==> src/rtl/mem_stage_lsu_pkg.sv <==
// Shared definitions for the MEM-stage load/store unit.
//   lsu_state_e : access sequencer states
//   F3_*        : funct3 size/sign encodings for loads and stores
package mem_stage_lsu_pkg;

    typedef enum logic [1:0] {
        IDLE = 2'd0,
        REQ  = 2'd1,
        WAIT = 2'd2,
        DONE = 2'd3
    } lsu_state_e;

    localparam logic [2:0] F3_B  = 3'b000;
    localparam logic [2:0] F3_H  = 3'b001;
    localparam logic [2:0] F3_W  = 3'b010;
    localparam logic [2:0] F3_BU = 3'b100;
    localparam logic [2:0] F3_HU = 3'b101;

endpackage

==> src/rtl/mem_stage_lsu_if.sv <==
// req/gnt/rvalid data bus between the LSU and memory.
//   master : LSU side   (drives request, address, strobes, write data)
//   slave  : memory side (drives gnt, rvalid, read data)
interface mem_stage_lsu_if #(
    parameter int unsigned XLEN = 32
);
    logic            mem_req;
    logic            mem_we;
    logic [XLEN-1:0] mem_addr;
    logic [3:0]      mem_wstrb;
    logic [XLEN-1:0] mem_wdata;
    logic            mem_gnt;
    logic            mem_rvalid;
    logic [XLEN-1:0] mem_rdata;

    modport master (
        output mem_req, mem_we, mem_addr, mem_wstrb, mem_wdata,
        input  mem_gnt, mem_rvalid, mem_rdata
    );

    modport slave (
        input  mem_req, mem_we, mem_addr, mem_wstrb, mem_wdata,
        output mem_gnt, mem_rvalid, mem_rdata
    );
endinterface

==> src/rtl/mem_stage_lsu_align.sv <==
// Combinational lane logic for the LSU.
//   addr_lo, funct3, is_store, wdata -> wstrb, wdata_lane, bad (misaligned/illegal)
//   addr_lo, funct3, rdata           -> ld_ext (sign/zero-extended load value)
module mem_stage_lsu_align
    import mem_stage_lsu_pkg::*;
#(
    parameter int unsigned XLEN = 32
) (
    input  logic [1:0]      addr_lo,
    input  logic [2:0]      funct3,
    input  logic            is_store,
    input  logic [XLEN-1:0] wdata,
    input  logic [XLEN-1:0] rdata,
    output logic [3:0]      wstrb,
    output logic [XLEN-1:0] wdata_lane,
    output logic            bad,
    output logic [XLEN-1:0] ld_ext
);
    logic [7:0]  rd_byte;
    logic [15:0] rd_half;

    always_comb begin
        wstrb      = '0;
        wdata_lane = '0;
        bad        = 1'b0;
        case (funct3)
            F3_B: begin
                wstrb      = 4'b0001 << addr_lo;
                wdata_lane = {4{wdata[7:0]}};
            end
            F3_H: begin
                bad        = addr_lo[0];
                wstrb      = 4'b0011 << addr_lo;
                wdata_lane = {2{wdata[15:0]}};
            end
            F3_W: begin
                bad        = (addr_lo != 2'b00);
                wstrb      = 4'b1111;
                wdata_lane = wdata;
            end
            // Unsigned variants exist only for loads
            F3_BU:   bad = is_store;
            F3_HU:   bad = is_store | addr_lo[0];
            default: bad = 1'b1;
        endcase
    end

    always_comb begin
        rd_byte = rdata[{addr_lo, 3'b000} +: 8];
        rd_half = addr_lo[1] ? rdata[31:16] : rdata[15:0];
        ld_ext  = '0;
        case (funct3)
            F3_B:    ld_ext = {{(XLEN-8){rd_byte[7]}}, rd_byte};
            F3_H:    ld_ext = {{(XLEN-16){rd_half[15]}}, rd_half};
            F3_W:    ld_ext = rdata;
            F3_BU:   ld_ext = {{(XLEN-8){1'b0}}, rd_byte};
            F3_HU:   ld_ext = {{(XLEN-16){1'b0}}, rd_half};
            default: ld_ext = '0;
        endcase
    end
endmodule

==> src/rtl/mem_stage_lsu.sv <==
// MEM-stage load/store unit: sequences one bus access per EX/MEM entry,
// stalls the pipeline until it completes, and returns extended load data.
//   clk, rst                         : clock, asynchronous active-high reset
//   ex_valid/ex_mem_rd/ex_mem_wr     : EX/MEM entry valid, load, store
//   ex_funct3/ex_addr/ex_wdata       : size/sign field, byte address, store data
//   stall_mem                        : hold IF/ID/EX/MEM registers
//   ld_data/ld_valid                 : extended load result and its 1-cycle strobe
//   access_err                       : 1-cycle pulse, misaligned or illegal access
//   bus_err                          : 1-cycle pulse, bus timeout
//   bus                              : req/gnt/rvalid data bus (master side)
module mem_stage_lsu
    import mem_stage_lsu_pkg::*;
#(
    parameter int unsigned XLEN           = 32,
    parameter int unsigned TIMEOUT_CYCLES = 64
) (
    input  logic            clk,
    input  logic            rst,
    input  logic            ex_valid,
    input  logic            ex_mem_rd,
    input  logic            ex_mem_wr,
    input  logic [2:0]      ex_funct3,
    input  logic [XLEN-1:0] ex_addr,
    input  logic [XLEN-1:0] ex_wdata,
    output logic            stall_mem,
    output logic [XLEN-1:0] ld_data,
    output logic            ld_valid,
    output logic            access_err,
    output logic            bus_err,
    mem_stage_lsu_if.master bus
);
    localparam int unsigned CNT_W = (TIMEOUT_CYCLES > 1) ? $clog2(TIMEOUT_CYCLES) : 1;
    localparam logic [CNT_W-1:0] CNT_LAST =
        CNT_W'((TIMEOUT_CYCLES > 0) ? TIMEOUT_CYCLES - 1 : 0);

    lsu_state_e       state;
    logic [CNT_W-1:0] cnt;
    logic [2:0]       acc_f3;
    logic [1:0]       acc_lo;
    logic             acc_load;

    logic             idle;
    logic             req_any;
    logic             both;
    logic             accept;
    logic             timeout_hit;
    logic [1:0]       sel_lo;
    logic [2:0]       sel_f3;
    logic             sel_store;
    logic [3:0]       a_wstrb;
    logic [XLEN-1:0]  a_wdata;
    logic [XLEN-1:0]  a_ext;
    logic             a_bad;

    // In IDLE the aligner checks the incoming entry; afterwards it extends
    // read data using the size/lane captured at accept.
    assign idle      = (state == IDLE);
    assign sel_lo    = idle ? ex_addr[1:0] : acc_lo;
    assign sel_f3    = idle ? ex_funct3 : acc_f3;
    assign sel_store = idle ? ex_mem_wr : ~acc_load;

    mem_stage_lsu_align #(.XLEN(XLEN)) u_align (
        .addr_lo    (sel_lo),
        .funct3     (sel_f3),
        .is_store   (sel_store),
        .wdata      (ex_wdata),
        .rdata      (bus.mem_rdata),
        .wstrb      (a_wstrb),
        .wdata_lane (a_wdata),
        .bad        (a_bad),
        .ld_ext     (a_ext)
    );

    assign req_any     = ex_valid & (ex_mem_rd | ex_mem_wr);
    assign both        = ex_mem_rd & ex_mem_wr;
    assign accept      = idle & req_any & ~both & ~a_bad;
    assign access_err  = idle & req_any & (both | a_bad);
    assign stall_mem   = accept | (state == REQ) | (state == WAIT);
    assign timeout_hit = (TIMEOUT_CYCLES != 0) && (cnt == CNT_LAST);

    always_ff @(posedge clk or posedge rst) begin
        if (rst) begin
            state         <= IDLE;
            cnt           <= '0;
            acc_f3        <= '0;
            acc_lo        <= '0;
            acc_load      <= 1'b0;
            ld_data       <= '0;
            ld_valid      <= 1'b0;
            bus_err       <= 1'b0;
            bus.mem_req   <= 1'b0;
            bus.mem_we    <= 1'b0;
            bus.mem_addr  <= '0;
            bus.mem_wstrb <= '0;
            bus.mem_wdata <= '0;
        end else begin
            ld_valid <= 1'b0;
            bus_err  <= 1'b0;
            case (state)
                IDLE: begin
                    if (accept) begin
                        state         <= REQ;
                        cnt           <= '0;
                        acc_f3        <= ex_funct3;
                        acc_lo        <= ex_addr[1:0];
                        acc_load      <= ex_mem_rd;
                        bus.mem_req   <= 1'b1;
                        bus.mem_we    <= ex_mem_wr;
                        bus.mem_addr  <= {ex_addr[XLEN-1:2], 2'b00};
                        bus.mem_wstrb <= ex_mem_wr ? a_wstrb : 4'b0000;
                        bus.mem_wdata <= ex_mem_wr ? a_wdata : '0;
                    end
                end
                REQ: begin
                    if (bus.mem_gnt || timeout_hit) begin
                        bus.mem_req   <= 1'b0;
                        bus.mem_we    <= 1'b0;
                        bus.mem_addr  <= '0;
                        bus.mem_wstrb <= '0;
                        bus.mem_wdata <= '0;
                    end
                    // A granted store completes even on the last budget cycle;
                    // a granted load must still fit its response in the budget.
                    if (bus.mem_gnt && !acc_load) begin
                        state <= DONE;
                    end else if (timeout_hit) begin
                        state   <= DONE;
                        bus_err <= 1'b1;
                    end else begin
                        cnt <= cnt + 1'b1;
                        if (bus.mem_gnt) state <= WAIT;
                    end
                end
                WAIT: begin
                    if (bus.mem_rvalid) begin
                        state    <= DONE;
                        ld_data  <= a_ext;
                        ld_valid <= 1'b1;
                    end else if (timeout_hit) begin
                        state   <= DONE;
                        bus_err <= 1'b1;
                    end else begin
                        cnt <= cnt + 1'b1;
                    end
                end
                DONE: begin
                    state   <= IDLE;
                    cnt     <= '0;
                    ld_data <= '0;
                end
                default: state <= IDLE;
            endcase
        end
    end
endmodule

==> src/flat_wrapper.sv <==
// flat-port wrapper written by rule: the top's interface ports become plain ports
module mem_stage_lsu_flat import mem_stage_lsu_pkg::*;
#(
    parameter int unsigned XLEN           = 32,
    parameter int unsigned TIMEOUT_CYCLES = 64
)
  (clk, rst, ex_valid, ex_mem_rd, ex_mem_wr, ex_funct3, ex_addr, ex_wdata, stall_mem, ld_data, ld_valid, access_err, bus_err, bus_mem_req, bus_mem_we, bus_mem_addr, bus_mem_wstrb, bus_mem_wdata, bus_mem_gnt, bus_mem_rvalid, bus_mem_rdata);
  mem_stage_lsu_if #(.XLEN(XLEN)) bus_i ();
  input  logic clk;
  input  logic rst;
  input  logic ex_valid;
  input  logic ex_mem_rd;
  input  logic ex_mem_wr;
  input  logic [2:0] ex_funct3;
  input  logic [XLEN-1:0] ex_addr;
  input  logic [XLEN-1:0] ex_wdata;
  output logic stall_mem;
  output logic [XLEN-1:0] ld_data;
  output logic ld_valid;
  output logic access_err;
  output logic bus_err;
  output wire logic [$bits(bus_i.mem_req)-1:0] bus_mem_req;
  output wire logic [$bits(bus_i.mem_we)-1:0] bus_mem_we;
  output wire logic [$bits(bus_i.mem_addr)-1:0] bus_mem_addr;
  output wire logic [$bits(bus_i.mem_wstrb)-1:0] bus_mem_wstrb;
  output wire logic [$bits(bus_i.mem_wdata)-1:0] bus_mem_wdata;
  input wire logic [$bits(bus_i.mem_gnt)-1:0] bus_mem_gnt;
  input wire logic [$bits(bus_i.mem_rvalid)-1:0] bus_mem_rvalid;
  input wire logic [$bits(bus_i.mem_rdata)-1:0] bus_mem_rdata;
  assign bus_mem_req = bus_i.mem_req;
  assign bus_mem_we = bus_i.mem_we;
  assign bus_mem_addr = bus_i.mem_addr;
  assign bus_mem_wstrb = bus_i.mem_wstrb;
  assign bus_mem_wdata = bus_i.mem_wdata;
  assign bus_i.mem_gnt = bus_mem_gnt;
  assign bus_i.mem_rvalid = bus_mem_rvalid;
  assign bus_i.mem_rdata = bus_mem_rdata;
  mem_stage_lsu #(.XLEN(XLEN), .TIMEOUT_CYCLES(TIMEOUT_CYCLES)) u_core (.clk(clk), .rst(rst), .ex_valid(ex_valid), .ex_mem_rd(ex_mem_rd), .ex_mem_wr(ex_mem_wr), .ex_funct3(ex_funct3), .ex_addr(ex_addr), .ex_wdata(ex_wdata), .stall_mem(stall_mem), .ld_data(ld_data), .ld_valid(ld_valid), .access_err(access_err), .bus_err(bus_err), .bus(bus_i));
endmodule
==> config.mk <==
export PLATFORM = asap7
export DESIGN_NAME = mem_stage_lsu_flat
export DESIGN_NICKNAME = d
export VERILOG_FILES = /design/src/rtl/mem_stage_lsu_pkg.sv /design/src/rtl/mem_stage_lsu_if.sv /design/src/rtl/mem_stage_lsu_align.sv /design/src/rtl/mem_stage_lsu.sv /design/src/flat_wrapper.sv
export SDC_FILE = /design/constraint.sdc
export NUM_CORES = 1
export LEC_CHECK = 0
export BUFFER_PORTS_ARGS = -buffer_cell BUFx2_ASAP7_75t_R
export CORE_ASPECT_RATIO = 1.1
export CORE_MARGIN = 1.5
export CORE_UTILIZATION = 49
export CORNER = TC
export CTS_BUF_LIST = BUFx4_ASAP7_75t_R BUFx8_ASAP7_75t_R
export DETAILED_ROUTE_END_ITERATION = 10
export PLACE_DENSITY_LB_ADDON = 0.2
export SLEW_MARGIN = 20
export SYNTH_ARGS = -nofsm -noshare
export SYNTH_HDL_FRONTEND = slang
export SYNTH_SLANG_ARGS = --single-unit
==> constraint.sdc <==
# times in ps, capacitances in fF
create_clock -name clk -period 921 [get_ports clk]
set_clock_uncertainty 20 [all_clocks]
set_input_delay 92.1 -clock clk [delete_from_list [all_inputs] [get_ports clk]]
set_output_delay 92.1 -clock clk [all_outputs]
set_load 1 [all_outputs]
## Word-level counts from Yosys, hierarchy flattened

Cells that the tools add are included.

| word-level totals | value |
|---|---|
| register bits after elaboration | 118 |
| bits of input ports | 106 |
| word-level logic and storage cells | 102 |

| operators by class | value |
|---|---|
| add/sub/neg operators | 1 |
| bitwise operators | 14 |
| shift operators | 3 |
| reduce and logical (&&, ||, !) cells | 13 |
| equality and inequality tests | 15 |
| muxes and demuxes | 43 |

Operators by type and width:

| operator | number |
|---|---|
| 32-bit one-hot mux with 2 select lines | 3 |
| 32-bit 2-to-1 mux | 5 |
| 32-bit one-hot mux with 5 select lines | 1 |
| 32-bit one-hot mux with 3 select lines | 1 |
| 32-bit by 6-bit indexed part select with 8-bit output | 1 |
| 6-bit 2-to-1 mux | 4 |
| 6-bit one-hot mux with 4 select lines | 1 |
| 16-bit 2-to-1 mux | 1 |
| 2-bit 2-to-1 mux | 7 |
| 4-bit 2-to-1 mux | 3 |
| 4-bit one-hot mux with 3 select lines | 1 |
| 2-bit != test, second input constant | 5 |
| 1-bit 2-to-1 mux | 9 |
| 3-bit AND reduction | 3 |
| 2-bit one-hot mux with 4 select lines | 1 |
| 4-bit one-hot mux with 2 select lines | 1 |
| 6-bit by 1-bit adder with 6-bit output, second input constant | 1 |
| 1-bit bitwise AND | 6 |
| 3-bit equality test, second input constant | 2 |
| 6-bit equality test, second input constant | 1 |
| 1-bit one-hot mux with 2 select lines | 3 |
| 2-bit nonzero test | 3 |
| 1-bit OR | 5 |
| 1-bit one-hot mux with 5 select lines | 1 |
| 16 further kinds | 20 |

## Depth between registers and ports, before layout

Gate-level depths: netlist (run 1).

| depth | value |
|---|---|
| word-level depth | 8 |
| gate-level depth with buffers | 9 |
| mapped depth without buffers | 6 |

## Cells and area by module

A second synthesis (run 1) with hierarchy kept.

| unflattened totals | value |
|---|---|
| cells, all modules | 691 |
| area total of the unflattened synthesis | 97.059 um^2 |

Modules (own cells, without submodules):

| module | sequential area each (um^2) | area an instance (um^2) | cells an instance | times used |
|---|---|---|---|---|
| mem_stage_lsu | 43.973 | 75.320 | 477 | 1 |
| mem_stage_lsu_align | 0.000 | 21.739 | 214 | 1 |

## Worst setup path before layout (run 1)

No wires, ideal clock.

| timing | value |
|---|---|
| path kind | reg-to-reg |
| start point | register u_core.state[0] |
| end point | register u_core.bus.mem_wdata[10] (netlist name) |
| stages on the path, launching flop included | 9 |
| period minus slack after synthesis | 368.5 ps |
| slack | 552.5 ps |
| arrival | 327.7 ps |
| data required time | 880.2 ps |
| cells stage by stage | DFFASRHQNx1 > AND2x4 > BUFx3 > NAND2x1 > AOI211x1 > OAI21x1 > AO21x2 > BUFx3 > AO32x2 |

| between the ends | value |
|---|---|
| word-level cells in the longest chain between the ends | 8 |
| elaborated cells on any way between the ends | 25 |
| classes of those cells | 7 x eq/ne; 8 x mux; 5 x bitwise; 5 x reduce/logical |

Ends and longest elaborated chain:

| item | RTL line | text |
|---|---|---|
| from (decl) | mem_stage_lsu.sv:36 | `lsu_state_e state;` |
| from (signal assigned) | mem_stage_lsu.sv:83 | `state <= IDLE;` |
| from (signal assigned) | mem_stage_lsu.sv:102 | `state <= REQ;` |
| from (signal assigned) | mem_stage_lsu.sv:125 | `state <= DONE;` |
| 2-bit logical NOT | mem_stage_lsu.sv:57, mem_stage_lsu.sv:99 |  |
| 3-bit 2-to-1 mux, or another cell as far along | mem_stage_lsu.sv:59 | `assign sel_f3 = idle ? ex_funct3 : acc_f3;` |
| 3-bit equality test, or another cell as far along | mem_stage_lsu_align.sv:26 | `case (funct3)` |
| 1-bit one-hot mux with 5 select lines | mem_stage_lsu_align.sv:26 |  |
| 1-bit NOT | mem_stage_lsu.sv:76 | `assign accept = idle & req_any & ~both & ~a_bad;` |
| 1-bit bitwise AND | mem_stage_lsu.sv:76 |  |
| 2-bit != test (no source line) | n/a |  |
| 3-bit AND reduction (no source line) | n/a |  |

Several ways; a longest one is shown, not always the timed one. The select of a mux whose other input is x is not followed.
A chain may end at the register's enable or synchronous reset.

## Worst setup path in the final report (run 1)

| timing | value |
|---|---|
| start point | register u_core.state[0] |
| end point | register u_core.bus.mem_wdata[6] (netlist name) |

| between the ends | value |
|---|---|
| word-level cells in the longest chain between the ends | 8 |
| elaborated cells on any way between the ends | 25 |
| classes of those cells | 7 x eq/ne; 8 x mux; 5 x bitwise; 5 x reduce/logical |

Ends and longest elaborated chain:

| item | RTL line |
|---|---|
| 2-bit logical NOT | mem_stage_lsu.sv:57, mem_stage_lsu.sv:99 |
| 3-bit 2-to-1 mux, or another cell as far along | mem_stage_lsu.sv:59 |
| 3-bit equality test, or another cell as far along | mem_stage_lsu_align.sv:26 |
| 1-bit one-hot mux with 5 select lines | mem_stage_lsu_align.sv:26 |
| 1-bit NOT | mem_stage_lsu.sv:76 |
| 1-bit bitwise AND | mem_stage_lsu.sv:76 |
| 2-bit != test (no source line) | n/a |
| 3-bit AND reduction (no source line) | n/a |

Several ways; a longest one is shown, not always the timed one. The select of a mux whose other input is x is not followed.

==> reports/metrics.cfg, run 1 <==
[status]
status = completed

[final_layout]
final_cells = 1017
syn2layout_area_growth_pct = 28.6
diodes = 0
finish.utilization_pct = 64.9
mostFrequentLayoutCells = 209 x BUFx2, 118 x INVx1, 116 x DFFASRHQNx1, 116 x TIEHIx1, 40 x AO221x1
nets = 1008
final_common_cell = BUFx2
layout-drive-gt1-share_pct = 40.8
stdcell_area_um2 = 114

[global_route]
grt_pass1_vias = 6834
grt_pass1_wl_mm = 3.61
grt_max_degree = 72
grt_use_total_pct = 10.4
gr-total-overflow = 0

[timing]
tightestPinTransition_ps = 228
min_period_ps = 520
setup_viol = 0
fin_tns_setup_ps = 0
max_slew_margin_pct = 28.7
rsz0062_at_grt = no
fmax_mhz = 1920
min_period_over_period_pct = 56.4
fin_hold_ws_ps = 13.8
postLayoutSetupSlackWorst_ps = 401
hold_viol = 0
slew_viol_final = 0

[setup_path]
path_class = flop to flop
start_kind = flop
cp_slowest_cell = DFFASRHQNx1
worstPathArrival_ps = 557
worst_setup_path_end_kind = flop
cp.required_ps = 958
crit_family = compound AO/OA/AOI/OAI gates
critPathMaxStageDelay_ps = 106
critical_path.cell_chain = NAND2x2, OR3x1, AOI22x1, OAI21x1, AO21x2, AO32x2
path_buf_inv = 0
crit_fanout = 60

[detailed_routing]
drc = 0
dr.pass1.iters = 4
drt_iter0_drc = 230
wirelength_mm = 2.36
avgViaCountPerCell = 7.29
drtAntennaViolNets = 0
routedWlPerCell_um = 2.32
vias = 7414

[power]
cellLeakagePower_nw = 79.7
ir_worst_vdd_mv = 2.20
pwr_density_cell_nw_per_um2 = 6680
power_uw = 764

[clock_network]
cts_tree = done
cts_resized = 0
htreeDepth = 4
cts_setup_buffers = 0
clk_pin_slew_worst_paths_ps = 17
clock_latency_ps = 78
cts_buffer_depth = 2
cts_hold_buffers = 0
cts-root-buf = BUFx4
numCtsBuffers = 17
clock_sinks = 116

[hold_path]
min_path_type = primary input to flop

[floorplan]
core_um2 = 176
die_area_um2 = 271
start_util_pct = 50.5
rows = 51
die_y_um = 17.1
die_x_um = 15.8
num_io_pins = 212

[place]
gp_congestion = 0.591
dp_cells = 983
placed_area_um2 = 110
io_buffer_count = 209
place_ws_ps = 416
hpwl_mm = 1.80

[yosys]
ys_warn_count = 1
synth_top_cell_area_share_pct = 49.5
syn_avg_cell_area_um2 = 0.151
ys_types = 36
yosys-top-cells-area = DFFASRHQNx1 49%, AO221x1 6.6%, AO22x2 6.2%
syn_inst = 587
synth_area_leader_cell = DFFASRHQNx1
yosysSeqAreaShare_pct = 49.5
netlist_area_um2 = 88.9
synth-seq-cells = 116

[run]
drv_cap = 0

worst reg2reg max path, delay by kind of cell (launching register included):
family | cells | stage delay (ps)
compound gates | 4 | 262
simple gates | 2 | 112
flops | 1 | 106
Yosys cell counts:
library cell,count
INVx1,119
BUFx2,21
AND4x1,2
NOR2x1,4
AO31x2,1
AO22x1,11
NAND2x2,2
AND3x1,21
AO21x1,26
OR2x2,8
AND5x1,1
BUFx6f,3
AND2x2,18
AO21x2,1
AOI21x1,7
OR4x1,5
OA211x2,6
AO32x1,24
OAI21x1,5
OR3x1,9
AO221x1,40
NOR3x1,1
OA22x2,8
TIELOx1,1
AO22x2,38
AO32x2,10
AOI22x1,4
XOR2x2,1
BUFx3,8
DFFASRHQNx1,116
AND2x4,1
AOI211x1,6
OA21x2,33
TIEHIx1,1
OA221x2,1
NAND2x1,24
cells by family (layout without fill, tap and decap cells):
group / Yosys count / after routing / synth area share (%)
AO/OA/AOI/OAI: 221 / 221 / 31.5
buffers and inverters: 151 / 363 / 8.86
flip-flops: 116 / 116 / 49.5
AND/OR/NAND/NOR: 96 / 96 / 9.87
other: 2 / 118 / 0.0984
XOR/XNOR: 1 / 1 / 0.180
cell type report:
type | count | area [µm²]
Tap cell | 102 | 2.97
Timing Repair Buffer | 212 | 15.6
Clock buffer | 17 | 2.90
Inverter | 119 | 5.23
Tie cell | 118 | 5.16
Fill cell | 937 | 61.9
Multi-Input combinational cell | 318 | 37.0
Clock inverter | 15 | 1.52
Sequential cell | 116 | 44.0
final timing paths:
kind | to | startpoint | slack [ps] | depth (start not counted)
worst max register to register | u_core.bus.mem_wdata[6] | u_core.state[0] | 401 | 6
max in group asynchronous | u_core.ld_data[15] | rst | 675 | 3
worst min register to register | u_core.bus.mem_wstrb[3] | u_core.bus.mem_wstrb[3] | 38 | 1
min in group asynchronous | u_core.bus.mem_addr[21] | rst | 19 | 2
worst max-delay path | u_core.bus.mem_wdata[6] | u_core.state[0] | 401 | 6
worst min-delay path | u_core.bus.mem_addr[13] | ex_addr[13] | 14 | 2
metal layers:
layer  wire length, µm  up-vias  track usage (%)
M1                   -     2624                -
M2                 761     3986             22.0
M3                1150      656             20.7
M4                 307      144             4.07
M5                 138        2             4.14
M6                   0        2                0
M7                   0        -                0
registers in the layout, summed over array words and instances, names as in the netlist:
register and count:
u_core.bus.mem_req 1, u_core.bus.mem_we 1, u_core.state 2, u_core.acc_f3 3
u_core.cnt 6, u_core.ld_data 32, u_core.acc_lo 2, u_core.bus_err 1
u_core.acc_load 1, u_core.ld_valid 1, u_core.bus.mem_addr 30, u_core.bus.mem_wstrb 4
u_core.bus.mem_wdata 32
power by group:
| group | switching, mW | internal (mW) | leakage (nW) |
|---|---|---|---|
| clock network | 0.0667 | 0.0681 | 5.46 |
| registers | 0.0315 | 0.211 | 17.7 |
| logic | 0.205 | 0.182 | 56.5 |
| total | 0.303 | 0.461 | 79.7 |
Note: power is estimated with default switching activity, not from simulation.
==> run 2: changes to the inputs <==
clock period = 490 ps   (was 921 ps; I/O delays follow)
==> run 2 against run 1 <==
- final cell count grew 16%
- utilization is 6.5 points higher
- sequential share of layout area shrank 3.5 points
- flip-flop and latch count stayed put
- power up 93%
- global-route usage up 1.1 points
- via count grew 11%
- first-iteration DRC count rose by 28%
- die area is the same
==> reports/metrics.cfg, run 2 (same netlist as run 1, synthesis figures left out) <==
[setup_path]
cp_slowest_cell = DFFASRHQNx1  ; unchanged
rrSetupSlack_ps = 43  ; was 401 ps
path_class = flop to output pin  ; was flop to flop
r2r-end = u_core.bus.mem_wdata[31]  ; was u_core.bus.mem_wdata[6]
critPathMaxStageDelay_ps = 101  ; was 106 ps
timing.rr.start = u_core.state[1]  ; was u_core.state[0]
start_kind = flop  ; unchanged
worst_setup_path_end_kind = output pin  ; was flop
worstPathArrival_ps = 394  ; was 557 ps
crit_fanout = 18  ; was 60
critical_path.cell_chain = NAND2x2, OR3x1, AOI22x1, OAI21x1, BUFx3, NAND2x1, BUFx2  ; was NAND2x2, OR3x1, AOI22x1, OAI21x1, AO21x2, AO32x2
crit_family = simple AND/OR/NAND/NOR gates  ; was compound AO/OA/AOI/OAI gates
cp.required_ps = 421  ; was 958 ps
path_buf_inv = 2  ; was 0
rr_worst_depth = 8  ; was 6

[detailed_routing]
dr_wl_m4_um = 303  ; was 307 µm
dr.pass1.iters = 6  ; was 4
drtAntennaViolNets = 0  ; unchanged
avgViaCountPerCell = 6.98  ; was 7.29
vias = 8203  ; was 7,414
drc = 0  ; unchanged
routedWlPerCell_um = 2.19  ; was 2.32 µm
drt_iter0_drc = 295  ; was 230
wl_m2_um = 814  ; was 761 µm
wirelength_mm = 2.58  ; was 2.36 mm
wl_m3_mm = 1.32  ; was 1.15 mm

[final_layout]
largestRegisters = u_core.bus.mem_wdata: 32 flops, u_core.ld_data: 32 flops, u_core.bus.mem_addr: 30 flops  ; unchanged
nets = 1166  ; was 1,008
syn2layout_area_growth_pct = 41.4  ; was 28.6%
mostFrequentLayoutCells = 362 x BUFx2, 118 x INVx1, 116 x DFFASRHQNx1, 116 x TIEHIx1, 40 x AO221x1  ; was 209 x BUFx2, 118 x INVx1, 116 x DFFASRHQNx1, 116 x TIEHIx1, 40 x AO221x1
final_cells = 1175  ; was 1,017
diodes = 0  ; unchanged
layout-drive-gt1-share_pct = 49.5  ; was 40.8%
final_common_cell = BUFx2  ; unchanged

[status]
status = completed  ; unchanged

[timing]
fin_hold_ws_ps = 3.98  ; was 13.8 ps
setup_viol = 0  ; unchanged
min_period_ps = 463
max_slew_margin_pct = 32.9  ; was 28.7%
fin_tns_setup_ps = 0  ; unchanged
postLayoutSetupSlackWorst_ps = 27.5  ; was 401 ps
tightestPinTransition_ps = 215  ; was 228 ps
rsz0062_at_grt = no  ; unchanged
hold_viol = 0  ; unchanged
slew_viol_final = 0  ; unchanged
min_period_over_period_pct = 94.4
fmax_mhz = 2160

[clock_network]
clock_latency_ps = 79  ; was 78 ps
cts-root-buf = BUFx4  ; unchanged
cts_resized = 0  ; unchanged
numCtsBuffers = 17  ; unchanged
cts_buffer_depth = 2  ; unchanged
clock_sinks = 116  ; unchanged
htreeDepth = 4  ; unchanged
cts_tree = done  ; unchanged
clk_pin_slew_worst_paths_ps = 17  ; about the same

[global_route]
grt_max_degree = 70  ; was 72
grt_pass1_wl_mm = 4.00  ; was 3.61 mm
gr-total-overflow = 0  ; unchanged
grt_pass1_vias = 7886  ; was 6,834
grt_use_total_pct = 11.4  ; was 10.4%

[hold_path]
min-delay-start = ex_addr[14]  ; was ex_addr[13]
min_path_type = primary input to flop  ; unchanged
hold-path-endpoint = u_core.bus.mem_addr[14]  ; was u_core.bus.mem_addr[13]
whs_path_depth = 4  ; was 2

[power]
ir_worst_vdd_mv = 3.23  ; was 2.20 mV
sequentialPowerShare_pct = 30.9  ; was 31.8%
share_comb_of_total_power_pct = 51.7  ; was 50.6%
power_mw = 1.47  ; was 764 µW
p_sw_uw = 584  ; was 303 µW
internal_power_uw = 886  ; was 461 µW
pwr_density_cell_nw_per_um2 = 11700  ; was 6680 nW/µm²
p_clk_share_pct = 17.4  ; was 17.6%
cellLeakagePower_nw = 90.8  ; was 79.7 nW
sw_frac_of_total_pct = 39.7  ; was 39.6%

[run]
drv_cap = 0  ; unchanged

[place]
io_buffer_count = 209  ; unchanged
place_ws_ps = 62.2  ; was 416 ps
gp_congestion = 0.592  ; was 0.591
hpwl_mm = 1.85  ; was 1.80 mm
dp_cells = 990  ; was 983

[floorplan]
core_um2 = 176  ; unchanged
die_y_um = 17.1  ; unchanged
start_util_pct = 50.5  ; unchanged
rows = 51  ; unchanged
die_area_um2 = 271  ; unchanged
die_x_um = 15.8  ; unchanged
num_io_pins = 212  ; unchanged

## run 2: how the worst max path moves through the flow
stage,from,endpoint,cells after the start,slack (ps)
2_1_floorplan,rst,u_core.acc_f3[0],1,110
6_report,u_core.state[1],stall_mem,7,27
5_1_grt,u_core.state[1],stall_mem,7,12
3_5_place_dp,u_core.state[1],u_core.bus.mem_wdata[31],7,62
3_3_place_gp,u_core.state[1],u_core.bus.mem_wdata[31],7,77
4_1_cts,u_core.state[1],stall_mem,7,28
## run 2: per-layer routing
metal | part of all wire [%] | vias to the layer above | track usage, %
M1 | - | 2940 | -
M2 | 32 | 4409 | 23.9
M3 | 51 | 702 | 23.6
M4 | 12 | 152 | 3.61
M5 | 5.6 | 0 | 4.73
M6 | 0 | 0 | 0
M7 | 0 | - | 0
## run 2: through the flow
step	util [%]	instance area, µm²
after floorplan	-	94.0
after global placement	62.6	110
after detailed placement	62.6	110
after CTS	71.2	125
after global routing	71.3	126
final	71.3	126
## run 2: tightest hold or removal path, cell delays in order
cell and delay (ps):
BUFx2 15, BUFx2 17, BUFx2 17, AO22x2 20
## run 2: what timing repair did
| action | 4_1_cts | 5_1_grt |
|---|---|---|
| endpoints found under the setup margin | 0 | 0 |
| setup buffers | 0 | 0 |
| hold endpoints to repair | 134 | 3 |
| hold buffers | 150 | 3 |
## run 2: power groups by stage
| stage | sequential, mW | combinational, mW | clock [mW] |
|---|---|---|---|
| after CTS | 0.455 | 0.755 | 0.258 |
| after floorplan | 0.450 | 0.562 | 0 |
| after global routing | 0.461 | 0.796 | 0.267 |
| after detailed placement | 0.461 | 0.732 | 0 |
| final | 0.455 | 0.760 | 0.256 |
| after global placement | 0.458 | 0.721 | 0 |
## run 2: layout make-up
class | instances | area [µm²]
clock buffers | 17 | 2.90
clock inverters | 15 | 1.33
fillers | 835 | 50.5
inverters | 119 | 5.23
multi-input cells | 318 | 37.0
flip-flops and latches | 116 | 44.0
well taps | 102 | 2.97
tie cells | 118 | 5.16
repair buffers | 370 | 27.1
==> run 3: changes to the inputs <==
CORE_UTILIZATION = 45   (was 49)
==> run 3 against run 2 <==
- critical endpoint is now u_core.bus.mem_wdata[31]
- first-iteration DRC count shrank 32%
- global-route usage shrank 1.0 points
- utilization shrank 6.6 points
- fmax grew 1.9%
- register-to-register slack lost 6 ps
- sequential share of layout area shrank 0.073 points
- hold slack lost 0.84 ps
- sequential power shrank 0.9%
- die area grew 7.2%
- final cell count grew 0.43%
- clock power is essentially flat
==> reports/metrics.cfg, run 3 (same netlist as run 1, synthesis figures left out) <==
[detailed_routing]
wl_m3_mm = 1.23  ; was 1.32 mm
vias = 8037  ; was 8,203
dr_wl_m4_um = 326  ; was 303 µm
top_layer = M5  ; unchanged
avgViaCountPerCell = 6.81  ; was 6.98
wl_m2_um = 846  ; was 814 µm
drtAntennaViolNets = 0  ; unchanged
wirelength_mm = 2.53  ; was 2.58 mm
drt_iter0_drc = 201  ; was 295
routedWlPerCell_um = 2.14  ; was 2.19 µm
drc = 0  ; unchanged
dr.pass1.iters = 4  ; was 6

[setup_path]
rr_worst_depth = 9  ; was 8
worst_setup_path_end_kind = flop  ; was output pin
cp-startpoint = u_core.state[1]  ; unchanged
path_class = flop to flop  ; was flop to output pin
worstPathArrival_ps = 492  ; was 394 ps
crit_fanout = 45  ; was 18
timing.rr.start = u_core.state[1]  ; unchanged
cp.required_ps = 529  ; was 421 ps
start_kind = flop  ; unchanged

[status]
status = completed  ; unchanged

[global_route]
grt_max_degree = 64  ; was 70
grt_pass1_wl_mm = 3.87  ; was 4.00 mm
grt_use_total_pct = 10.4  ; was 11.4%
grt_pass1_vias = 7421  ; was 7,886
gr-total-overflow = 0  ; unchanged

[power]
sequentialPowerShare_pct = 30.7  ; was 30.9%
ir_worst_vdd_mv = 3.15  ; was 3.23 mV
cellLeakagePower_nw = 91.0  ; was 90.8 nW
sw_frac_of_total_pct = 39.0  ; was 39.7%
p_sw_uw = 573  ; was 584 µW
share_comb_of_total_power_pct = 52.0  ; was 51.7%
power_mw = 1.47  ; about the same
internal_power_uw = 896  ; was 886 µW
pwr_density_cell_nw_per_um2 = 11700  ; about the same
p_clk_share_pct = 17.2  ; was 17.4%

[run]
drv_cap = 0  ; unchanged

[final_layout]
largestRegisters = u_core.bus.mem_wdata: 32 flops, u_core.ld_data: 32 flops, u_core.bus.mem_addr: 30 flops  ; unchanged
mostFrequentLayoutCells = 360 x BUFx2, 118 x INVx1, 116 x DFFASRHQNx1, 116 x TIEHIx1, 40 x AO221x1  ; was 362 x BUFx2, 118 x INVx1, 116 x DFFASRHQNx1, 116 x TIEHIx1, 40 x AO221x1
nets = 1165  ; was 1,166
layout-drive-gt1-share_pct = 49.4  ; was 49.5%
final_cells = 1180  ; was 1,175
finish.utilization_pct = 64.8  ; was 71.3%
syn2layout_area_growth_pct = 41.7  ; was 41.4%
stdcell_area_um2 = 126  ; about the same
final_common_cell = BUFx2  ; unchanged
diodes = 0  ; unchanged

[place]
dp_cells = 995  ; was 990
hpwl_mm = 1.81  ; was 1.85 mm
io_buffer_count = 209  ; unchanged
placed_area_um2 = 111  ; was 110 µm²
gp_congestion = 0.578  ; was 0.592

[timing]
rsz0062_at_grt = no  ; unchanged
max_slew_margin_pct = 42.8  ; was 32.9%
min_period_over_period_pct = 92.6  ; was 94.4%
setup_viol = 0  ; unchanged
tightestPinTransition_ps = 183  ; was 215 ps
fmax_mhz = 2200  ; was 2160 MHz
slew_viol_final = 0  ; unchanged
min_period_ps = 454  ; was 463 ps
fin_tns_setup_ps = 0  ; unchanged
hold_viol = 0  ; unchanged

[clock_network]
cts_buffer_depth = 2  ; unchanged
clock_sinks = 116  ; unchanged
cts-root-buf = BUFx4  ; unchanged
clock_latency_ps = 77  ; was 79 ps
cts_tree = done  ; unchanged
numCtsBuffers = 17  ; unchanged
clk_pin_slew_worst_paths_ps = 15  ; was 17 ps
htreeDepth = 4  ; unchanged

[hold_path]
min_path_type = primary input to flop  ; unchanged
whs_path_depth = 2  ; was 4
min-delay-start = bus_mem_rvalid  ; was ex_addr[14]

[floorplan]
core_um2 = 194  ; was 176 µm²
die_area_um2 = 291  ; was 271 µm²
num_io_pins = 212  ; unchanged
rows = 54  ; was 51
die_x_um = 16.4  ; was 15.8 µm
die_y_um = 17.7  ; was 17.1 µm
start_util_pct = 45.7  ; was 50.5%

[run 3: what timing repair did]
item                                    4_1_cts  5_1_grt
setup buffers                                 0        2
endpoints found under the hold margin       146       11
gates resized for setup                       0        0
hold buffers                                149        2
endpoints found under the setup margin        0        1
[run 3: cell type report]
class	count	area (µm²)
sequential	116	44.0
clock buffer	19	3.18
multi-input combinational	318	37.0
inverter	119	5.23
fill	1062	68.5
tie	118	5.16
timing repair buffer	369	27.3
tap	108	3.15
clock inverter	13	1.02
[run 3: worst paths after layout]
| path | endpoint | slack, ps |
|---|---|---|
| max in group asynchronous | u_core.ld_data[15] | 299 |
| max | u_core.bus.mem_wdata[31] | 36 |
| min | u_core.ld_data[12] | 3 |
| max reg2reg | u_core.bus.mem_wdata[31] | 36 |
| min reg2reg | u_core.bus.mem_wstrb[1] | 39 |
| min in group asynchronous | u_core.bus.mem_wdata[25] | 17 |
[run 3: worst max-delay path, cell delays in order (launching register included)]
cell and delay [ps]:
DFFASRHQNx1 67, BUFx6f 29, AND2x4 33, NAND2x1 31, AOI211x1 32, OAI21x1 49
AO21x2 60, BUFx6f 41, AO32x1 37, BUFx2 19
[run 3: power by group through the flow]
stage | registers (mW) | clock network, mW | logic (mW)
after CTS | 0.455 | 0.256 | 0.757
after global placement | 0.458 | 0 | 0.732
after global routing | 0.457 | 0.267 | 0.801
final | 0.451 | 0.253 | 0.764
after detailed placement | 0.460 | 0 | 0.734
after floorplan | 0.450 | 0 | 0.562
[run 3: metrics by stage]
stage,hold WS [ps],setup WS (ps)
after detailed placement,39.8,33.4
after global routing,0.462,24.7
after global placement,40.7,38.5
after CTS,0.911,16.1
final,3.14,36.3
after floorplan,35.2,110
[run 3: metal layers]
layer | vias up | track usage (%)
M7 | - | 0
M6 | 0 | 0
M5 | 0 | 3.64
M4 | 142 | 3.85
M3 | 687 | 20.8
M2 | 4270 | 22.6
M1 | 2938 | -
